### src/rtl/object_spawner_multi.sv
// Falling-object manager for N_OBJ slots: periodic spawns at an LFSR-derived column,
// per-frame descent, retirement on hit or on leaving the visible area.
module object_spawner_multi #(
    parameter int N_OBJ        = 4,
    parameter int X_W          = 10,
    parameter int Y_W          = 10,
    parameter int SCREEN_W     = 640,
    parameter int SCREEN_H     = 480,
    parameter int OBJ_SIZE     = 32,
    parameter int SPEED        = 2,
    parameter int SPAWN_FRAMES = 30
) (
    input  logic                 clk,
    input  logic                 rst,
    input  logic                 enable,
    input  logic                 frame_tick,
    input  logic [31:0]          random_number,
    input  logic                 hit_valid,
    input  logic [3:0]           hit_index,
    output logic [N_OBJ-1:0]     object_active,
    output logic [N_OBJ*X_W-1:0] object_x,
    output logic [N_OBJ*Y_W-1:0] object_y,
    output logic                 spawn_dropped,
    output logic [7:0]           miss_count
);
    localparam int LIM   = SCREEN_W - OBJ_SIZE;
    localparam int Y_MAX = SCREEN_H - OBJ_SIZE;
    localparam int CNT_W = (SPAWN_FRAMES > 1) ? $clog2(SPAWN_FRAMES) : 1;

    typedef enum logic {IDLE = 1'b0, FALLING = 1'b1} slot_state_t;

    slot_state_t      state [N_OBJ];
    logic [X_W-1:0]   pos_x [N_OBJ];
    logic [Y_W-1:0]   pos_y [N_OBJ];
    logic [Y_W:0]     y_step [N_OBJ];
    logic [CNT_W-1:0] spawn_cnt;
    logic [N_OBJ-1:0] hit_sel;
    logic [N_OBJ-1:0] off_screen;
    logic [N_OBJ-1:0] missed;
    logic             spawn_attempt;
    logic             spawn_found;
    logic [4:0]       spawn_slot;
    logic [4:0]       miss_total;
    logic [X_W-1:0]   rand_col;
    logic [X_W-1:0]   spawn_x;
    logic [31-X_W:0]  unused_rand;

    function automatic logic [7:0] sat_miss_add(input logic [7:0] cnt, input logic [4:0] add);
        logic [8:0] sum;
        sum = {1'b0, cnt} + {4'b0, add};
        return sum[8] ? 8'hFF : sum[7:0];
    endfunction

    assign rand_col      = random_number[X_W-1:0];
    assign unused_rand   = random_number[31:X_W];
    // Fold out-of-range columns back into 0..LIM without a divider.
    assign spawn_x       = (rand_col > X_W'(LIM)) ? rand_col - X_W'(LIM + 1) : rand_col;
    assign spawn_attempt = frame_tick && (spawn_cnt == CNT_W'(SPAWN_FRAMES - 1));

    always_comb begin
        spawn_found = 1'b0;
        spawn_slot  = '0;
        miss_total  = '0;
        // Descending scan so the lowest idle index is the one left standing.
        for (int i = N_OBJ - 1; i >= 0; i--) begin
            y_step[i]     = {1'b0, pos_y[i]} + (Y_W + 1)'(SPEED);
            hit_sel[i]    = hit_valid && (hit_index == 4'(i));
            off_screen[i] = y_step[i] > (Y_W + 1)'(Y_MAX);
            missed[i]     = frame_tick && (state[i] == FALLING) && off_screen[i] && !hit_sel[i];
            miss_total    = miss_total + 5'(missed[i]);
            if (state[i] == IDLE) begin
                spawn_found = 1'b1;
                spawn_slot  = 5'(i);
            end
        end
    end

    always_ff @(posedge clk) begin
        if (rst) begin
            spawn_cnt     <= '0;
            spawn_dropped <= 1'b0;
            miss_count    <= '0;
            for (int i = 0; i < N_OBJ; i++) begin
                state[i] <= IDLE;
                pos_x[i] <= '0;
                pos_y[i] <= '0;
            end
        end else if (enable) begin
            spawn_dropped <= spawn_attempt && !spawn_found;
            if (frame_tick)
                spawn_cnt <= spawn_attempt ? '0 : spawn_cnt + CNT_W'(1);
            miss_count <= sat_miss_add(miss_count, miss_total);
            for (int i = 0; i < N_OBJ; i++) begin
                if (state[i] == IDLE) begin
                    if (spawn_attempt && spawn_found && (spawn_slot == 5'(i))) begin
                        state[i] <= FALLING;
                        pos_x[i] <= spawn_x;
                        pos_y[i] <= '0;
                    end
                end else begin
                    if (hit_sel[i] || (frame_tick && off_screen[i]))
                        state[i] <= IDLE;
                    else if (frame_tick)
                        pos_y[i] <= y_step[i][Y_W-1:0];
                end
            end
        end else begin
            spawn_dropped <= 1'b0;
        end
    end

    always_comb begin
        for (int i = 0; i < N_OBJ; i++) begin
            object_active[i]       = (state[i] == FALLING);
            object_x[i*X_W +: X_W] = pos_x[i];
            object_y[i*Y_W +: Y_W] = pos_y[i];
        end
    end
endmodule
### config.mk
export PLATFORM = asap7
export DESIGN_NAME = object_spawner_multi
export DESIGN_NICKNAME = d
export VERILOG_FILES = /design/src/rtl/object_spawner_multi.sv
export SDC_FILE = /design/constraint.sdc
export NUM_CORES = 1
export LEC_CHECK = 0
export BUFFER_PORTS_ARGS = -buffer_cell BUFx4_ASAP7_75t_R
export CAP_MARGIN = 20
export CORE_MARGIN = 1
export CORE_UTILIZATION = 30
export CORNER = BC
export DETAILED_ROUTE_END_ITERATION = 7
export SYNTH_ARGS = -nofsm -noshare
export SYNTH_HDL_FRONTEND = slang
export SYNTH_SLANG_ARGS = --single-unit
### constraint.sdc
# times in ps, capacitances in fF
create_clock -name clk -period 730 [get_ports clk]
set_input_delay 36.5 -clock clk [delete_from_list [all_inputs] [get_ports clk]]
set_output_delay 36.5 -clock clk [all_outputs]
set_load 3 [all_outputs]
==> results.md, run 1 <==
- Final net count: 695
- R2R setup slack: 353 ps
- Total gr overflow: 0
- Worst slack at placement: 335.9 ps
- Period Utilization, post-route: 0.5171
- Vias: 5,178
- CP Launch Type: flop
- Yosys top cell area share: 0.4083
- Dominant cells by area after synthesis: DFFHQNx1 (41%), AO21x1 (7.8%), INVx1 (7.3%), AND3x1 (6.3%), OR3x1 (3.9%)
- HP Class: in2reg
- Tightest Pin Transition: 80.87 ps
- Hold_buf cts: 0
- Clock Tree Root: BUFx4
- Dominant cell type by area after synthesis: DFFHQNx1
- Final min period: 377.5 ps
- Initial DRC count: 98
- Final Hold Viols: 0
- Global-route wire length before repair: 2362 um
- Total wire length: 1530 um
- Peak VDD IR: 1.140 mV
- Routed vias/inst: 6.760
- PwrDens: 4299 nW/um^2
- Kind of critical path: reg2reg
- DR DRC count: 0
- CTS Buf Count: 9
- Port Buf Inserts: 107
- CTS tree: done
- Clk_skew: 3.643 ps
- Worst slew margin: 0.7473
- NetSw: 0.09497 mW
- WL/cell: 1.997 um
- Pre-Repair DR Iteration Count: 5
- Switching part of the total: 0.2689
- Comb pwr share: 0.063
- Reg power frac: 0.547
- Async SR Flop Fraction: 0
- Worst skew pair latency: 51 ps
- Post-synth cell types: 33
- Total Routing Usage GR: 0.06462
- Maximum buffer depth of the clock tree: 2
- GPL Wtd Cong: 0.5332
- # H-tree levels: 3
- Cell count after synthesis: 558
- Critical path endpoint: miss_count[0]
- Mapped Avg Cell Area: 0.1203 sq um
- Vias in the first global route: 4,842
- Detail Placement HPWL: 1178 um
- Most frequent cells in the layout: BUFx4 (116), INVx1 (112), DFFHQNx1 (94)
- Die width: 16.96 um
- # diodes: 0
- Synthesized area: 67.14 sq um
- Max-cap violation count: 0
- Worst R2R Path Depth: 13
- Synth Register Bits: 94
- Initial Util: 0.3034
- Die ar.: 287.6 sq um
- R2r startpoint: pos_y[0][6]
- RR Endpoint: miss_count[0]
- Height of the die: 16.96 um
- Ratio of cells with drive above 1 in the final layout: 0.2820
- Clock transition at path regs: 24 ps
- Int Power: 0.2582 mW
- Setup crit end kind: flop
- Critical path fanouts, max: 6
- Post-CTS Resized: 0
- Post-route setup slack: 352.5 ps
- Final Max Slew Viols: 0
- WP data required: 770 ps
- ANT nets after route: 0
- Setup bufs post-CTS: 0
- Clk network pwr share: 0.390
- Number of warnings issued by yosys: 1
- Num Clock Sinks: 94
- Layout area overhead: 22.39%
- CP Launch Point: pos_y[0][6]
- Largest net degree at the start of global routing: 30
- Core Area: 221.3 sq um
- Fmax: 2.649 GHz
- RSZ-0062 raised after global routing: false
- Commonest non-fill, non-tap cell in the layout: BUFx4
- I/O Pins: 134
- Final setup TNS: 0 ps
- Crit path DAT: 418 ps
- Top FF cell, synth: DFFHQNx1
- Sequential share of the synthesized area: 0.4083
- Lkg Pwr: 54.94 nW
- FP Rows: 55
- Outcome: finished clean
- Setup-failing EPs final: 0
-- power by group through the flow --
stage	Sequential, mW	Combinational [mW]	Clock (mW)
after floorplan	0.201	0.0154	0
after global placement	0.201	0.0213	0
after detailed placement	0.201	0.0221	0
after CTS	0.193	0.0221	0.139
after global routing	0.193	0.0231	0.145
final	0.193	0.0221	0.138
-- cells in the mapped netlist, types with 5 or more instances --
cell      count
AND2x2       19
AND3x1       48
AND4x1       10
AO21x1       60
AO221x1      12
AO32x1        9
AOI21x1      10
BUFx2        28
DFFHQNx1     94
INVx1       112
NAND2x1      15
NOR2x1       24
OA211x2       5
OA21x2       12
OAI21x1      12
OR2x2        10
OR3x1        30
OR4x1        10
OR5x1         8
XNOR2x2       9
-- cell type report --
class / instances / area (sq um)
Clock buffer: 10 / 1.356
Clock inverter: 6 / 1.341
Fill cell: 1067 / 139.2
Inverter: 112 / 4.899
Multi-Input combinational cell: 321 / 32.51
Sequential cell: 94 / 27.41
Tap cell: 110 / 3.208
Tie cell: 4 / 0.1750
Timing Repair Buffer: 109 / 11.27
-- stage by stage --
step | power (mW) | instances | cell area [sq um] | hold slack (ps) | util
floorplan | 0.2167 | 561 | 67.27 | 37.01 | -
global placement | 0.2226 | 748 | 79.13 | 37.90 | 0.3575
detailed placement | 0.2234 | 750 | 79.48 | 39.08 | 0.3591
CTS | 0.3549 | 766 | 82.17 | 13.28 | 0.3713
global route | 0.3610 | 766 | 82.17 | 15.50 | 0.3713
finish | 0.3532 | 766 | 82.17 | 17.70 | 0.3713
-- routing by layer --
| metal | up-vias | wire, um | track usage |
|---|---|---|---|
| M1 | 2039 | - | - |
| M7 | - | 0 | 0 |
| M3 | 303 | 719 | 0.1232 |
| M6 | 0 | 0 | 0 |
| M5 | 0 | 49 | 0.02009 |
| M4 | 69 | 125 | 0.02406 |
| M2 | 2767 | 635 | 0.1494 |
-- how the worst min path moves through the flow --
stage          cells after the start     startpoint            end
2_1_floorplan                      1  miss_count[7]  miss_count[6]
3_3_place_gp                       1  miss_count[7]  miss_count[6]
3_5_place_dp                       1    pos_y[3][8]    pos_y[3][8]
4_1_cts                            2            rst  miss_count[3]
5_1_grt                            2            rst  miss_count[3]
6_report                           2            rst  miss_count[3]
-- registers in the layout, indices dropped and copies added (netlist names) --
signal	count
miss_count	8
pos_y	36
state	4
spawn_cnt	5
spawn_dropped	1
pos_x	40
-- cells by family after synthesis --
family                     count (synthesis)  synth area share
AOI/OAI and AO/OA                        123            0.1931
xor gates and xnor gates                  11           0.02628
buffers and inverters                    142            0.1068
and+or+nand+nor                          183            0.2539
other                                      1         0.0006515
DFF                                       94            0.4083
adders and majority gates                  4           0.01107
-- critical path, stage by stage (launching register included) --
cell and delay (ps):
DFFHQNx1 51, OR3x1 27, AO21x1 19, OR3x1 26, FAx1 28, INVx1 14, FAx1 26, INVx1 14
FAx1 26, INVx1 9, OR5x1 40, OR3x1 40, OA211x2 37, NOR2x1 8
(Power assumes the default switching activity.)
==> inputs of run 2 (changes only) <==
--- a/config.mk
+++ b/config.mk
@@ -5,6 +5,7 @@
 export SDC_FILE = /design/constraint.sdc
 export NUM_CORES = 1
 export LEC_CHECK = 0
+export ABC_AREA = 1
 export BUFFER_PORTS_ARGS = -buffer_cell BUFx4_ASAP7_75t_R
 export CAP_MARGIN = 20
 export CORE_MARGIN = 1
==> constraint.sdc (replaced) <==
# times in ps, capacitances in fF
create_clock -name clk -period 313 [get_ports clk]
set_input_delay 15.65 -clock clk [delete_from_list [all_inputs] [get_ports clk]]
set_output_delay 15.65 -clock clk [all_outputs]
set_load 3 [all_outputs]
==> run 2 against run 1 <==
The flow now finishes with violations (setup timing). Sequential cell count is the same. Clock skew grew 0.50 ps. Global-route usage shrank 0.40 points. Critical endpoint is now miss_count[2].
==> results.md, run 2 <==
- Outcome: finished with violations (was finished clean)
- Failing checks: setup timing
- Max-cap violation count: 0 (unchanged)
- Final net count: 778 (was 695)
- Global-route wire length before repair: 2359 um (was 2362 um)
- Final Hold Viols: 0 (unchanged)
- Cell count after synthesis: 576 (was 558)
- Port Buf Inserts: 107 (unchanged)
- Async SR Flop Fraction: 0 (unchanged)
- Yosys top cell area share: 0.3784 (was 0.4083)
- Lkg Pwr: 63.17 nW (was 54.94 nW)
- Synthesized area: 72.43 sq um (was 67.14 sq um)
- FILL cells: 1,183 (was 1,067)
- Routed vias/inst: 5.855 (was 6.760)
- WL/cell: 1.754 um (was 1.997 um)
- Ratio of cells with drive above 1 in the final layout: 0.3627 (was 0.2820)
- Setup crit end kind: flop (unchanged)
- Dominant cells by area after synthesis: DFFHQNx1 (38%), OAI21x1 (8.4%), INVx1 (7.8%), NAND2x1 (5.9%), XOR2x2 (5.8%) (was DFFHQNx1 (41%), AO21x1 (7.8%), INVx1 (7.3%), AND3x1 (6.3%), OR3x1 (3.9%))
- Final setup TNS: -305.0 ps (was 0 ps)
- Clock Tree Root: BUFx4 (unchanged)
- Largest net degree at the start of global routing: 17 (was 30)
- Num Clock Sinks: 94 (unchanged)
- GPL Wtd Cong: 0.5313 (was 0.5332)
- Mapped Avg Cell Area: 0.1258 sq um (was 0.1203 sq um)
- Total Routing Usage GR: 0.06060 (was 0.06462)
- Final Instance Area: 92.32 sq um (was 82.17 sq um)
- Initial DRC count: 93 (was 98)
- Clock transition at path regs: 23 ps (was 24 ps)
- Fmax: 2.814 GHz (was 2.649 GHz)
- Crit path DAT: 397 ps (was 418 ps)
- Final Max Slew Viols: 0 (unchanged)
- Most frequent cell after synthesis: INVx1 (unchanged)
- Layout area overhead: 27.46% (was 22.39%)
- Dominant cell type by area after synthesis: DFFHQNx1 (unchanged)
- Die ar.: 307.6 sq um (was 287.6 sq um)
- CTS Buf Count: 9 (unchanged)
- Initial Util: 0.3037 (was 0.3034)
- RSZ-0062 raised after global routing: true (was false)
- Adder-Cell Fraction of Synth Area: 0.008454 (was 0.01107)
- Max FFs per register: 40 (unchanged)
- Simple-Gate Fraction of Synth Area: 0.2375 (was 0.2539)
- Worst slew margin: 0.6694 (was 0.7473)
- Inst Count DP: 821 (was 750)
- CTS tree: done (unchanged)
- Total gr overflow: 0 (unchanged)
- PwrDens: 9173 nW/um^2 (was 4299 nW/um^2)
- I/O Pins: 134 (unchanged)
- Post-synthesis compound-gate area fraction: 0.2059 (was 0.1931)
- # diodes: 0 (unchanged)
- Setup-failing EPs final: 8 (was 0)
- CP Launch Type: flop (unchanged)
- Synth Register Bits: 94 (unchanged)
- Sequential share of the synthesized area: 0.3784 (was 0.4083)
- Clk_skew: 4.148 ps (was 3.643 ps)
- HP Class: in2reg (unchanged)
- Top post-synthesis cells by count: INVx1 (129), DFFHQNx1 (94), OAI21x1 (52) (was INVx1 (112), DFFHQNx1 (94), AO21x1 (60))
- Top FF cell, synth: DFFHQNx1 (unchanged)
- Non-Filler Instances: 853 (was 766)
- Top reg by flops: pos_x (unchanged)
- Die width: 17.54 um (was 16.96 um)
- Commonest non-fill, non-tap cell in the layout: INVx1 (was BUFx4)
- Xor/xnor share of the synthesized area: 0.06643 (was 0.02628)
- Final min period: 355.4 ps (was 377.5 ps)
- Detail Placement HPWL: 1193 um (was 1178 um)
- Post-synth cell types: 34 (was 33)
- Vias in the first global route: 4,807 (was 4,842)
- Pre-Repair DR Iteration Count: 3 (was 5)
- Number of warnings issued by yosys: 1 (unchanged)
- Most frequent cells in the layout: INVx1 (128), BUFx4 (116), DFFHQNx1 (93) (was BUFx4 (116), INVx1 (112), DFFHQNx1 (94))
- Hold path cells: 3 (was 2)
- Maximum buffer depth of the clock tree: 2 (unchanged)
- Period Utilization, post-route: 1.136 (was 0.5171)
- Kind of critical path: reg2reg (unchanged)
- Critical path fanouts, max: 6 (unchanged)
- Core Area: 238.5 sq um (was 221.3 sq um)
- Total wire length: 1496 um (was 1530 um)
- Worst slack at placement: -48.38 ps (was 335.9 ps)
- Worst R2R Path Depth: 17 (was 13)
- Post-route setup slack: -42.41 ps (was 352.5 ps)
- Power consumption: 0.8468 mW (was 0.3532 mW)
- Worst skew pair latency: 50 ps (was 51 ps)
- # H-tree levels: 3 (unchanged)
- Vias: 4,994 (was 5,178)
- DR DRC count: 0 (unchanged)
- Placed Instance Area: 88.85 sq um (was 79.48 sq um)
- WP data required: 355 ps (was 770 ps)
- Peak VDD IR: 2.873 mV (was 1.140 mV)
- R2R setup slack: -42 ps (was 353 ps)
- Largest family of logic cells by synthesized area: simple AND/OR/NAND/NOR gates (unchanged)
- Top Registers: pos_x (40), pos_y (36), miss_count (8) (unchanged)
- Height of the die: 17.54 um (was 16.96 um)
- ANT nets after route: 0 (unchanged)
- FP Rows: 57 (was 55)
- Tightest Pin Transition: 105.8 ps (was 80.87 ps)
-- run 2: stage by stage --
step / util / hold WS (ps)
global route: 0.3871 / 1.618
global placement: 0.3725 / 34.09
finish: 0.3871 / 4.100
floorplan: - / 20.47
detailed placement: 0.3725 / 34.36
CTS: 0.3864 / 1.008
-- run 2: cell type report --
cell class                 count  area (sq um)  share of cell area
multi-input combinational    330         37.66              0.4079
sequential                    94         27.43              0.2971
timing repair buffer         164         15.73              0.1704
inverter                     131         5.774             0.06254
tap                          114         3.324             0.03601
clock buffer                  12         1.618             0.01753
clock inverter                 4        0.6124            0.006633
tie                            4        0.1750            0.001895
-- run 2: layer usage --
layer	global-route usage	routed length, um	vias to the layer above
M1	-	-	2106
M2	0.1408	644	2631
M3	0.1126	671	192
M4	0.02515	122	65
M5	0.01912	58	0
M6	0	0	0
M7	0	0	-
-- run 2: path summary, 6_finish.rpt --
kind / startpoint / to
max: pos_y[0][2] / miss_count[2]
min: random_number[0] / pos_x[0][0]
max reg2reg: pos_y[0][2] / miss_count[2]
min reg2reg: pos_y[3][4] / pos_y[3][4]
-- run 2: worst max-delay path, stage by stage (launching register included) --
cell and delay (ps):
DFFHQNx2 49, NOR2x2 14, NAND2x2 11, NOR2x2 15
NOR2x2 11, INVx2 7, AOI21x1 8, OR4x1 29
FAx1 28, INVx1 12, FAx1 21, INVx1 14
FAx1 22, AND3x1 23, AND3x1 21, AND3x1 24
AND2x4 19, OA21x2 16
-- run 2: report_power, final --
group | leakage (nW) | switching (mW) | internal [mW] | total [mW]
combinational | 45.9 | 0.0492 | 0.0305 | 0.0797
sequential | 15.6 | 0.00240 | 0.452 | 0.455
clock | 1.69 | 0.168 | 0.144 | 0.312
-- run 2: what timing repair did --
| item | 4_1_cts | 5_1_grt |
|---|---|---|
| setup buffers | 3 | 1 |
| hold buffers | 11 | 1 |
| pin swaps | 6 | 3 |
| endpoints found under the setup margin | 8 | 8 |
| cloned | 0 | 0 |
| resized for setup | 1 | 0 |
| hold endpoints to repair | 16 | 1 |
-- run 2: kinds of logic after synthesis --
kind of cell | Yosys count
adder cells (fa/ha/maj) | 3
AO/OA/AOI/OAI | 125
flip-flops | 94
buffers and inverters | 151
other | 1
AND/OR/NAND/NOR | 172
XOR/XNOR | 30
